==> config.mk <==
export PLATFORM = ihp-sg13g2
export DESIGN_NAME = endeavour_uart_rx
export DESIGN_NICKNAME = d
export VERILOG_FILES = /design/src/rtl/endeavour_uart_pkg.sv /design/src/rtl/uart_rx_fifo.sv /design/src/rtl/endeavour_uart_rx.sv
export SDC_FILE = /design/constraint.sdc
export NUM_CORES = 1
export LEC_CHECK = 0
export ABC_AREA = 1
export BUFFER_PORTS_ARGS = -buffer_cell sg13g2_buf_2
export CORE_UTILIZATION = 64
export CTS_CLUSTER_DIAMETER = 150
export DETAILED_ROUTE_END_ITERATION = 8
export PLACE_DENSITY = 0.95
export SLEW_MARGIN = 20
export SYNTH_ARGS = -nofsm -noshare
export SYNTH_HDL_FRONTEND = slang
export SYNTH_SLANG_ARGS = --single-unit
export TNS_END_PERCENT = 100
==> constraint.sdc <==
create_clock -name clk -period 3.95 [get_ports clk]
set_input_delay 0.79 -clock clk [delete_from_list [all_inputs] [get_ports clk]]
set_output_delay 0.79 -clock clk [all_outputs]
set_load 0.01 [all_outputs]
==> src/rtl/endeavour_uart_pkg.sv <==
// endeavour_uart_pkg: shared state encoding, FIFO entry layout and frame width for the UART receive path
package endeavour_uart_pkg;
    localparam int UART_DATA_BITS = 8;
    typedef enum logic [2:0] {IDLE, START, DATA, PARITY, STOP, WAIT_IDLE} rx_state_e;
    typedef struct packed {
        logic                      frame_err;
        logic                      parity_err;
        logic [UART_DATA_BITS-1:0] data;
    } rx_entry_t;
endpackage

==> src/rtl/uart_rx_fifo.sv <==
// uart_rx_fifo: first-word-fall-through receive queue with sticky overflow flag
// Ports: clk/nreset (async active-low); push/push_entry write side (dropped when full and not popping);
//        head_valid/head_ready/head read side; overflow sticky, cleared by clear_overflow.
module uart_rx_fifo
    import endeavour_uart_pkg::*;
#(
    parameter int FIFO_DEPTH = 4
) (
    input  logic      clk,
    input  logic      nreset,
    input  logic      push,
    input  rx_entry_t push_entry,
    output logic      head_valid,
    input  logic      head_ready,
    output rx_entry_t head,
    output logic      overflow,
    input  logic      clear_overflow
);
    localparam int AW = $clog2(FIFO_DEPTH);
    rx_entry_t      mem_q [FIFO_DEPTH];
    rx_entry_t      mem_d [FIFO_DEPTH];
    logic [AW:0]    wr_q, wr_d, rd_q, rd_d;
    logic           overflow_q, overflow_d;
    logic           empty, full, pop, accept;
    always_comb begin
        empty      = wr_q == rd_q;
        full       = (wr_q[AW] != rd_q[AW]) && (wr_q[AW-1:0] == rd_q[AW-1:0]);
        pop        = head_ready && !empty;
        // a pop frees the head slot in the same cycle, so a full FIFO can still take the push
        accept     = push && (!full || pop);
        mem_d      = mem_q;
        if (accept) mem_d[wr_q[AW-1:0]] = push_entry;
        wr_d       = wr_q + {{AW{1'b0}}, accept};
        rd_d       = rd_q + {{AW{1'b0}}, pop};
        overflow_d = (push && !accept) || (overflow_q && !clear_overflow);
    end
    always_ff @(posedge clk or negedge nreset) begin
        if (!nreset) begin
            mem_q      <= '{default: '0};
            wr_q       <= '0;
            rd_q       <= '0;
            overflow_q <= 1'b0;
        end else begin
            mem_q      <= mem_d;
            wr_q       <= wr_d;
            rd_q       <= rd_d;
            overflow_q <= overflow_d;
        end
    end
    assign head_valid = !empty;
    assign head       = mem_q[rd_q[AW-1:0]];
    assign overflow   = overflow_q;
endmodule

==> src/rtl/endeavour_uart_rx.sv <==
// endeavour_uart_rx: UART receiver (start, 8 data LSB first, optional parity, stop) feeding a small FIFO
// Ports: clk, nreset (async active-low); rx serial line; divisor = clocks per bit minus 1;
//        parity_en/parity_odd frame options; rx_valid/rx_ready/rx_data/rx_parity_err/rx_frame_err FIFO head;
//        overflow sticky drop flag with clear_overflow; busy = receiver not idle.
module endeavour_uart_rx
    import endeavour_uart_pkg::*;
#(
    parameter int DIV_WIDTH  = 16,
    parameter int FIFO_DEPTH = 4
) (
    input  logic                 clk,
    input  logic                 nreset,
    input  logic                 rx,
    input  logic [DIV_WIDTH-1:0] divisor,
    input  logic                 parity_en,
    input  logic                 parity_odd,
    output logic                 rx_valid,
    input  logic                 rx_ready,
    output logic [7:0]           rx_data,
    output logic                 rx_parity_err,
    output logic                 rx_frame_err,
    output logic                 overflow,
    input  logic                 clear_overflow,
    output logic                 busy
);
    rx_state_e              state_q, state_d;
    logic [1:0]             sync_q, sync_d;
    logic [DIV_WIDTH-1:0]   cnt_q, cnt_d, div_q, div_d, div_in;
    logic [2:0]             idx_q, idx_d;
    logic [7:0]             data_q, data_d;
    logic                   pen_q, pen_d, podd_q, podd_d, perr_q, perr_d;
    logic                   rx_s, sample, push;
    rx_entry_t              entry, head;
    always_comb begin
        rx_s    = sync_q[1];
        sync_d  = {sync_q[0], rx};
        div_in  = (divisor == '0) ? DIV_WIDTH'(1) : divisor;
        sample  = cnt_q == '0;
        cnt_d   = (state_q == IDLE) ? cnt_q : (sample ? div_q : cnt_q - DIV_WIDTH'(1));
        state_d = state_q;
        div_d   = div_q;
        idx_d   = idx_q;
        data_d  = data_q;
        pen_d   = pen_q;
        podd_d  = podd_q;
        perr_d  = perr_q;
        push    = 1'b0;
        case (state_q)
            IDLE: if (!rx_s) begin
                // half-period preload puts every later sample near mid-bit
                state_d = START;
                div_d   = div_in;
                cnt_d   = div_in >> 1;
                pen_d   = parity_en;
                podd_d  = parity_odd;
                perr_d  = 1'b0;
            end
            START: if (sample) begin
                state_d = rx_s ? IDLE : DATA;
                idx_d   = 3'd0;
            end
            DATA: if (sample) begin
                data_d[idx_q] = rx_s;
                idx_d         = idx_q + 3'd1;
                if (idx_q == 3'd7) state_d = pen_q ? PARITY : STOP;
            end
            PARITY: if (sample) begin
                perr_d  = rx_s ^ (^data_q) ^ podd_q;
                state_d = STOP;
            end
            STOP: if (sample) begin
                push    = 1'b1;
                state_d = rx_s ? IDLE : WAIT_IDLE;
            end
            WAIT_IDLE: if (rx_s) state_d = IDLE;
            default: state_d = IDLE;
        endcase
        entry.frame_err  = ~rx_s;
        entry.parity_err = perr_q;
        entry.data       = data_q;
    end
    always_ff @(posedge clk or negedge nreset) begin
        if (!nreset) begin
            state_q <= IDLE;
            sync_q  <= 2'b11;
            cnt_q   <= '0;
            div_q   <= '0;
            idx_q   <= '0;
            data_q  <= '0;
            pen_q   <= 1'b0;
            podd_q  <= 1'b0;
            perr_q  <= 1'b0;
        end else begin
            state_q <= state_d;
            sync_q  <= sync_d;
            cnt_q   <= cnt_d;
            div_q   <= div_d;
            idx_q   <= idx_d;
            data_q  <= data_d;
            pen_q   <= pen_d;
            podd_q  <= podd_d;
            perr_q  <= perr_d;
        end
    end
    uart_rx_fifo #(.FIFO_DEPTH(FIFO_DEPTH)) u_fifo (
        .clk            (clk),
        .nreset         (nreset),
        .push           (push),
        .push_entry     (entry),
        .head_valid     (rx_valid),
        .head_ready     (rx_ready),
        .head           (head),
        .overflow       (overflow),
        .clear_overflow (clear_overflow)
    );
    assign rx_data       = head.data;
    assign rx_parity_err = head.parity_err;
    assign rx_frame_err  = head.frame_err;
    assign busy          = state_q != IDLE;
endmodule

==> results of run 1 <==
logic make-up (layout without fill, tap and decap cells):
kind of cell,Yosys count,count (layout),synth area share
and+or+nand+nor,308,308,0.2808
DFF,98,98,0.5259
buffers and inverters,93,172,0.07075
AOI/OAI and AO/OA,85,85,0.08680
xor gates and xnor gates,20,20,0.03180
muxes,2,2,0.003975
stage by stage:
stage	total power [mW]	utilization
6_report	2.945	0.7133
5_1_grt	3.082	0.7133
4_1_cts	2.940	0.7133
3_5_place_dp	2.366	0.6798
3_3_place_gp	2.319	0.6798
2_1_floorplan	2.143	-
metal layers:
| layer | share of wire | vias up | wire length, um |
|---|---|---|---|
| Metal5 | 0.0059 | - | 104 |
| Metal4 | 0.066 | 14 | 1172 |
| Metal3 | 0.40 | 244 | 7051 |
| Metal2 | 0.53 | 2113 | 9350 |
| Metal1 | - | 2235 | - |
path summary, 6_finish.rpt:
kind                       slack, ns  depth (start not counted)                           end
max                             1.32                         12   u_fifo.mem_q[0]$_DFFE_PN0P_
min                             0.20                          0           sync_q[1]$_DFF_PN1_
max reg2reg                     1.32                         12   u_fifo.mem_q[0]$_DFFE_PN0P_
min reg2reg                     0.20                          0           sync_q[1]$_DFF_PN1_
max in group asynchronous       2.27                          5  u_fifo.mem_q[19]$_DFFE_PN0P_
min in group asynchronous       0.69                          1           cnt_q[11]$_DFF_PN0_
cell type report:
type / count / area (um^2)
repair buffers: 92 / 731.2
clock buffers: 17 / 391.9
fillers: 629 / 3999
inverters: 49 / 266.7
flip-flops and latches: 98 / 4801
clock inverters: 14 / 76.20
multi-input cells: 415 / 3683
cells in the mapped netlist (5+ instances only):
cell and instances:
nand2_1 181, dfrbpq_1 98, inv_1 49, nand4_1 47, nand3_1 38, a21oi_1 37, o21ai_1 36, buf_1 34
xnor2_1 20, nor2_1 18, a22oi_1 12, buf_4 5, nor2b_1 5
power by group through the flow:
stage / logic (mW) / registers [mW] / clock network (mW)
after CTS: 0.658 / 1.70 / 0.579
final: 0.665 / 1.71 / 0.575
after global placement: 0.612 / 1.71 / 0
after floorplan: 0.460 / 1.68 / 0
after global routing: 0.745 / 1.72 / 0.618
after detailed placement: 0.648 / 1.72 / 0
registers in the layout, summed over array words and instances, names as in the netlist:
| register | flops |
|---|---|
| u_fifo.mem_q | 40 |
| cnt_q | 16 |
| div_q | 16 |
| data_q | 8 |
| idx_q | 3 |
| state_q | 3 |
| u_fifo.rd_q | 3 |
| u_fifo.wr_q | 3 |
| sync_q | 2 |
| pen_q | 1 |
| perr_q | 1 |
| podd_q | 1 |
| u_fifo.overflow | 1 |
worst max-delay path, delay by kind of cell, from the launching register on:
family	cells	cell delay, ns
and+or+nand+nor	9	1.79
DFF	1	0.21
buffers and inverters	3	0.52
layout by cell type, fill, tap and decap left out:
| cell | netlist | routed |
|---|---|---|
| buf_1 | 34 | 57 |
| nor2b_1 | 5 | 5 |
| buf_8 | 1 | 16 |
| a22oi_1 | 12 | 12 |
| buf_4 | 5 | 1 |
| nand3_1 | 38 | 38 |
| nor3_1 | 3 | 3 |
| nor3_2 | 3 | 3 |
| nand2_1 | 181 | 181 |
| nand2_2 | 1 | 1 |
| nor2_1 | 18 | 18 |
| xnor2_1 | 20 | 20 |
| nand4_1 | 47 | 47 |
| nor2_2 | 4 | 4 |
| mux2_1 | 2 | 2 |
| o21ai_1 | 36 | 36 |
| a21oi_1 | 37 | 37 |
| nand2b_1 | 2 | 2 |
| dfrbpq_1 | 98 | 98 |
| nand3b_1 | 2 | 2 |
| inv_1 | 49 | 63 |
| buf_2 | 4 | 35 |
| nor4_1 | 4 | 4 |
==> results_dict.tcl, run 1 <==
set metrics [dict create \
    globalRoutemetal4Util 0.001151 \
    crit_top_cell "nand4_1" \
    first_pass_iters 6 \
    maxSlewViolCount 0 \
    placed_cell_area_mm2 0.009482 \
    grt_pass1_vias 4434 \
    fp.coreArea_mm2 0.01395 \
    syn_inst 606 \
    start_util 0.6545 \
    overflow 0 \
    arrival_ns 2.85 \
    sw_frac_of_total 0.2620 \
    startpoint "cnt_q[0]$_DFF_PN0_" \
    metal2_usage 0.2883 \
    die_area_mm2 0.02385 \
    maxCapViolCount 0 \
    grt_pass1_wl_um 28730 \
    ios 36 \
    portBuffers 35 \
    h-tree-depth 4 \
    cts_setup_buffers 0 \
    yosysTopAreaCellShare 0.5259 \
    ctsResizeCount 0 \
    final_area_mm2 0.009950 \
    rsz0062_at_grt "false" \
    tritoncts "built" \
    root_buffer "buf_4" \
    synth_largest_area_cell "dfrbpq_1" \
    final_cells 685 \
    status "finished with violations" \
    worst_clock_skew_ns 0.008464 \
    cpMaxStageDelayCell "nand4_1" \
    r2r-start "cnt_q[0]$_DFF_PN0_" \
    fin_crit_ns 2.633 \
    p_leak_nw 306.8 \
    required_ns 4.17 \
    maxSlewHeadroom 0.8456 \
    synthTopCellsByArea "dfrbpq_1 (53%), nand2_1 (14%), nand4_1 (5.6%), nand3_1 (3.8%), a21oi_1 (3.7%)" \
    cts_buffers 17 \
    vias 4606 \
    p_comb_frac 0.226 \
    cp-end-kind "register" \
    clkSinkCount 98 \
    holdWs_ns 0.1994 \
    nets 696 \
    routed_wl_um 17680 \
    routed_via_density 6.724 \
    drc_errors 0 \
    p_clk_frac 0.195 \
    die_x_um 154.4 \
    p_seq_frac 0.579 \
    setup_violations 0 \
    clkLatencyLatePin_ns 0.34 \
    synth-seq-area-share 0.5259 \
    postCtsHoldBufs 0 \
    clkTransAtPathRegs_ns 0.04 \
    violations "max-fanout violations" \
    synthFlopType "dfrbpq_1" \
    yosysWarningCount 1 \
    pre_cts_slack_ns 1.366 \
    hpwl_um 12850 \
    grt-busiest-layer "Metal2" \
    antenna_found_initial 0 \
    ys_seq_elements 98 \
    finalCritPeriodShare 0.6667 \
    well_tap_count 0 \
    critPathMaxFanout 7 \
    internal-power_mw 2.173 \
    wl_per_cell_um 25.81 \
    drv_fanout 1 \
    tns_ns 0 \
    peakVddDrop_mv 2.818 \
    max_stage_delay_ns 0.36 \
    fmax_mhz 379.8 \
    startpoint_type "register" \
    grt_usage 0.1042 \
    worst_slack_ns 1.317 \
    fp.dieH_um 154.4 \
    antenna_left 0 \
    drive_gt1_frac 0.08759 \
    diodes 0 \
    p_sw_mw 0.7716 \
    finalHoldViolCount 0 \
    synth_cell_types 23 \
    area_growth_pct 8.983 \
    hp-start "sync_q[0]$_DFF_PN1_" \
    grtUsagemetal3 0.1448 \
    place_congestion 0.4981 \
    grt_start_max_net_pins 17 \
    tightest_slew_ns 0.3871 \
    syn_nets 629 \
    crit_chain "nor2_2 > nand4_1 > nor3_2 > nand4_1 > nor3_2 > nand4_1 > nor3_2 > buf_1 > buf_1 > buf_1 > nand4_1 > nand2_1" \
    powerDensity_mw_per_mm2 296.0 \
    syn_area_per_cell_um2 15.07 \
    syn_area_mm2 0.009130 \
    cts_buffer_depth 2 \
    dp_cells 654 \
    num_rows 31 \
    drt-initial-drc-count 435 \
    hp-class "reg2reg" \
    crit_type "reg2reg" \
]
(Power assumes the default switching activity.)
==> inputs of run 2 (changes only) <==
--- a/config.mk
+++ b/config.mk
@@ -5,12 +5,12 @@
 export SDC_FILE = /design/constraint.sdc
 export NUM_CORES = 1
 export LEC_CHECK = 0
-export ABC_AREA = 1
+export ABC_AREA = 0
 export BUFFER_PORTS_ARGS = -buffer_cell sg13g2_buf_2
-export CORE_UTILIZATION = 64
+export CORE_UTILIZATION = 54
 export CTS_CLUSTER_DIAMETER = 150
 export DETAILED_ROUTE_END_ITERATION = 8
-export PLACE_DENSITY = 0.95
+export PLACE_DENSITY = 0.88
 export SLEW_MARGIN = 20
 export SYNTH_ARGS = -nofsm -noshare
 export SYNTH_HDL_FRONTEND = slang
==> constraint.sdc (replaced) <==
create_clock -name clk -period 2.4 [get_ports clk]
set_input_delay 0.48 -clock clk [delete_from_list [all_inputs] [get_ports clk]]
set_output_delay 0.48 -clock clk [all_outputs]
set_load 0.01 [all_outputs]
==> results_dict.tcl, run 2 <==
set metrics [dict create \
    start_util 0.5498 \
    yosysTopAreaCellShare 0.5545 \
    diodes 0 \
    largest_register_ffs 40 \
    p_seq_frac 0.616 \
    synth_most_common_cell "dfrbpq_1" \
    setup_violations 0 \
    postCtsHoldBufs 0 \
    h-tree-depth 4 \
    well_tap_count 0 \
    maxSlewViolCount 0 \
    required_ns 1.92 \
    synth_largest_area_cell "dfrbpq_1" \
    crit_type "reg2out" \
    synthSimpleGateAreaFrac 0.1345 \
    fin_util 0.6023 \
    wl_metal2_um 7710 \
    fp.coreArea_mm2 0.01575 \
    synth_compound_area_frac 0.06746 \
    pre_cts_slack_ns 0.5598 \
    root_buffer "buf_4" \
    rr_endpoint "u_fifo.mem_q[16]$_DFFE_PN0P_" \
    syn_inst 417 \
    p_sw_mw 0.9802 \
    grt_pass1_vias 3544 \
    r2r-start "cnt_q[12]$_DFF_PN0_" \
    nFillCells 758 \
    num_rows 33 \
    worst_slack_ns 0.4596 \
    place_congestion 0.5003 \
    final_area_mm2 0.009484 \
    drt-initial-drc-count 225 \
    drc_errors 0 \
    startpoint_type "register" \
    cp_num_cells 3 \
    cpMaxStageDelayCell "buf_1" \
    routed_wl_um 14540 \
    holdPathEnd "sync_q[1]$_DFF_PN1_" \
    status "finished with violations" \
    syn_area_per_cell_um2 20.76 \
    die_x_um 161.6 \
    powerDensity_mw_per_mm2 485.1 \
    dp_cells 463 \
    area_growth_pct 9.535 \
    drv_fanout 1 \
    sw_frac_of_total 0.2131 \
    wl_metal3_um 6385 \
    antenna_left 0 \
    hp-class "reg2reg" \
    clkTransAtPathRegs_ns 0.04 \
    cp-end-kind "output pin" \
    ctsResizeCount 0 \
    holdWs_ns 0.1954 \
    hpwl_um 11030 \
    synthTopCellsByArea "dfrbpq_1 (55%), mux2_1 (13%), mux4_1 (4.4%), o21ai_1 (4.2%), nand3_1 (3.1%)" \
    synth-seq-area-share 0.5545 \
    crit_family "buffers and inverters" \
    tns_ns 0 \
    tritoncts "built" \
    die_area_mm2 0.02612 \
    ys_top_cells_by_count "dfrbpq_1 (98), mux2_1 (60), o21ai_1 (40)" \
    muxShareOfSynthArea 0.1697 \
    grt_usage 0.07729 \
    critPathMaxFanout 8 \
    final_cells 494 \
    p_leak_nw 450.8 \
    route.metal4.wl_um 439 \
    worst_clock_skew_ns 0.004725 \
    synthFlopType "dfrbpq_1" \
    holdPathStages 0 \
    arrival_ns 1.46 \
    largestRegisters "u_fifo.mem_q (40), cnt_q (16), div_q (16)" \
    r2r_cells 6 \
    portBuffers 35 \
    top_register "u_fifo.mem_q" \
    r2r_slack_ns 0.55 \
    synth_comb_area_leader "multiplexers" \
    placed_cell_area_mm2 0.009016 \
    syn_nets 440 \
    fp.dieH_um 161.6 \
    max_stage_delay_ns 0.36 \
    synth_xor_area_frac 0.03521 \
    cts_buffer_depth 2 \
    p_comb_frac 0.181 \
    grt_pass1_wl_um 23080 \
    hp-start "sync_q[0]$_DFF_PN1_" \
    rsz0062_at_grt "false" \
    syn_area_mm2 0.008658 \
    mostFrequentLayoutCells "dfrbpq_1 (98), mux2_1 (60), o21ai_1 (40), buf_1 (39), buf_2 (36)" \
    routed_via_density 6.779 \
    clkSinkCount 98 \
    nets 505 \
    overflow 0 \
    first_pass_iters 4 \
    ys_seq_elements 98 \
    maxSlewHeadroom 0.8608 \
    drive_gt1_frac 0.1215 \
    antenna_found_initial 0 \
    wl_per_cell_um 29.42 \
    vias 3349 \
    violations "max-fanout violations" \
    final_common_cell "dfrbpq_1" \
    ios 36 \
    power_mw 4.600 \
    grt_start_max_net_pins 17 \
    cts_setup_buffers 0 \
    p_clk_frac 0.203 \
    peakVddDrop_mv 9.950 \
    synth_cell_types 31 \
    tightest_slew_ns 0.3489 \
    fin_crit_ns 1.940 \
    crit_chain "buf_1 > mux4_1 > buf_2" \
    clkLatencyLatePin_ns 0.34 \
    yosysWarningCount 1 \
    crit_buf_inv 2 \
    cts_buffers 17 \
    internal-power_mw 3.620 \
    fmax_mhz 515.4 \
    maxCapViolCount 0 \
    finalCritPeriodShare 0.8085 \
    finalHoldViolCount 0 \
]
## run 2: cell types whose count changed after synthesis, moves of 11 or more
cell	previous run	this run
nand2_1	181	25
mux2_1	2	60
nand4_1	47	6
inv_1	49	15
a21oi_1	37	14
buf_1	34	23
## run 2: worst max-delay path by stage
stage / slack (ns) / from / end
3_3_place_gp: 0.64 / cnt_q[8]$_DFF_PN0_ / u_fifo.mem_q[5]$_DFFE_PN0P_
6_report: 0.46 / u_fifo.rd_q[0]$_DFF_PN0_ / rx_data[6]
5_1_grt: 0.36 / cnt_q[13]$_DFF_PN0_ / u_fifo.mem_q[16]$_DFFE_PN0P_
2_1_floorplan: 0.95 / cnt_q[0]$_DFF_PN0_ / u_fifo.mem_q[39]$_DFFE_PN0P_
3_5_place_dp: 0.56 / cnt_q[12]$_DFF_PN0_ / u_fifo.mem_q[1]$_DFFE_PN0P_
4_1_cts: 0.43 / u_fifo.rd_q[0]$_DFF_PN0_ / rx_data[6]
## run 2: power groups by stage
stage                     Combinational (mW)  Clock (mW)  Sequential, mW
final                                  0.833       0.934            2.83
after detailed placement               0.818           0            2.85
after global routing                   0.901        1.01            2.86
after CTS                              0.826       0.947            2.83
after global placement                 0.779           0            2.84
after floorplan                        0.683           0            2.77
## run 2: cell families after synthesis
| kind of cell | Yosys count |
|---|---|
| xor+xnor | 21 |
| mux | 70 |
| flops | 98 |
| compound gates | 62 |
| simple gates | 122 |
| buf+inv | 44 |
## run 2: layer usage
metal	global-route usage	share of wire
Metal2	0.1964	0.53
Metal3	0.1207	0.44
Metal4	0.0006947	0.030
Metal5	0	0
## run 2: area by class of cell
| class | count | area, um^2 | area share |
|---|---|---|---|
| clock buffers | 17 | 391.9 | 0.04132 |
| repair buffers | 75 | 609.6 | 0.06428 |
| inverters | 15 | 81.65 | 0.008609 |
| multi-input cells | 275 | 3524 | 0.3715 |
| flip-flops and latches | 98 | 4801 | 0.5062 |
| clock inverters | 14 | 76.20 | 0.008035 |
==> inputs of run 3 (changes only) <==
==> constraint.sdc (replaced) <==
create_clock -name clk -period 1.74 [get_ports clk]
set_input_delay 0.348 -clock clk [delete_from_list [all_inputs] [get_ports clk]]
set_output_delay 0.348 -clock clk [all_outputs]
set_load 0.01 [all_outputs]
==> results_dict.tcl, run 3 (same netlist as run 2, synthesis figures left out) <==
set metrics [dict create \
    status "finished with violations" \
    violations "max-fanout violations" \
    setup_violations 0 \
    rsz0062_at_grt "false" \
    critPathMaxFanout 8 \
    overflow 0 \
    grt_start_max_net_pins 17 \
    fmax_mhz 614.1 \
    final_common_cell "dfrbpq_1" \
    diodes 0 \
    drc_errors 0 \
    finalHoldViolCount 0 \
    peakVddDrop_mv 10.87 \
    maxSlewViolCount 0 \
    grtUsagemetal3 0.1197 \
    largestRegisters "u_fifo.mem_q (40), cnt_q (16), div_q (16)" \
    fp.dieH_um 161.6 \
    clkSinkCount 98 \
    clkTransAtPathRegs_ns 0.04 \
    area_growth_pct 10.46 \
    cts_buffer_depth 2 \
    routed_wl_um 15210 \
    largest_register_ffs 40 \
    top_register "u_fifo.mem_q" \
    powerDensity_mw_per_mm2 668.9 \
    antenna_found_initial 0 \
    root_buffer "buf_4" \
    drv_fanout 1 \
    num_rows 33 \
    mostFrequentLayoutCells "dfrbpq_1 (98), mux2_1 (60), buf_1 (43), o21ai_1 (40), buf_2 (40)" \
    first_pass_iters 4 \
    worst_slack_ns 0.1116 \
    power_mw 6.397 \
    place_congestion 0.5033 \
    grt_pass1_vias 3604 \
    finalCritPeriodShare 0.9359 \
    cts_buffers 17 \
    tritoncts "built" \
    die_x_um 161.6 \
    maxCapViolCount 0 \
    cts_setup_buffers 0 \
    drt-initial-drc-count 245 \
    tns_ns 0 \
    portBuffers 35 \
    wl_per_cell_um 30.23 \
    drive_gt1_frac 0.1292 \
    globalRoutemetal4Util 0.0001737 \
    grt-busiest-layer "Metal2" \
    arrival_ns 1.85 \
    well_tap_count 0 \
    ios 36 \
    fin_crit_ns 1.628 \
    fp.coreArea_mm2 0.01575 \
    grt_pass1_wl_um 24590 \
    required_ns 1.96 \
    holdWs_ns 0.1148 \
    hpwl_um 11280 \
    grt_usage 0.08241 \
    clkLatencyLatePin_ns 0.34 \
    vias 3495 \
    crit_type "reg2reg" \
    postCtsHoldBufs 0 \
    routed_via_density 6.948 \
    h-tree-depth 4 \
    maxSlewHeadroom 0.8679 \
    p_leak_nw 449.5 \
    startpoint_type "register" \
    start_util 0.5498 \
    worst_clock_skew_ns 0.005132 \
    pre_cts_slack_ns 0.1078 \
    die_area_mm2 0.02612 \
    hp-class "in2reg" \
    tightest_slew_ns 0.3312 \
    cp-end-kind "register" \
    antenna_left 0 \
    nets 514 \
    metal2_usage 0.2218 \
]
==> run 3: cell count changes in the layout (fill, tap and decap cells not counted) <==
cell	previous run	this run
buf_2	36	40
buf_1	39	43
buf_4	1	2
==> run 3: path summary, 6_finish.rpt <==
path,start,endpoint,slack [ns],cells after the start
worst min-delay path,rx,sync_q[0]$_DFF_PN1_,0.11,2
worst min register to register,sync_q[0]$_DFF_PN1_,sync_q[1]$_DFF_PN1_,0.19,0
worst max-delay path,cnt_q[5]$_DFF_PN0_,u_fifo.mem_q[21]$_DFFE_PN0P_,0.11,6
max in group asynchronous,nreset,u_fifo.mem_q[13]$_DFFE_PN0P_,0.98,3
min in group asynchronous,nreset,data_q[2]$_DFFE_PN0P_,0.39,2
worst max register to register,cnt_q[5]$_DFF_PN0_,u_fifo.mem_q[21]$_DFFE_PN0P_,0.11,6
==> run 3: layout make-up <==
| cell class | instances | area [um^2] |
|---|---|---|
| fill | 751 | 6183 |
| sequential | 98 | 4801 |
| multi-input combinational | 275 | 3524 |
| timing repair buffer | 84 | 689.5 |
| clock buffer | 17 | 391.9 |
| inverter | 15 | 81.65 |
| clock inverter | 14 | 76.20 |
==> run 3: metal layers <==
metal	part of all wire	wire (um)
Metal2	0.54	8238
Metal3	0.42	6414
Metal4	0.034	521
Metal5	0.0022	33
==> run 3: through the flow <==
step,std cells,area (um^2),util
CTS,503,9562,0.6072
finish,503,9564,0.6073
floorplan,417,8658,-
detailed placement,472,9094,0.5775
global placement,472,9094,0.5775
global route,503,9564,0.6073
==> run 3: what timing repair did <==
item                                    in CTS  in global routing
endpoints found under the hold margin        0                  0
resized for setup                            0                  1
endpoints found under the setup margin       0                  8
==> run 3: report_power, final <==
part / switching [mW] / internal, mW
Clock: 0.581 / 0.719
Sequential: 0.259 / 3.63
Combinational: 0.545 / 0.659
==> run 3: critical path, cell delays in order, from the launching register on <==
cell      delay, ns
dfrbpq_1       0.22
nor4_2         0.21
and4_1         0.25
and4_1         0.26
and3_2         0.20
buf_2          0.17
mux2_1         0.20
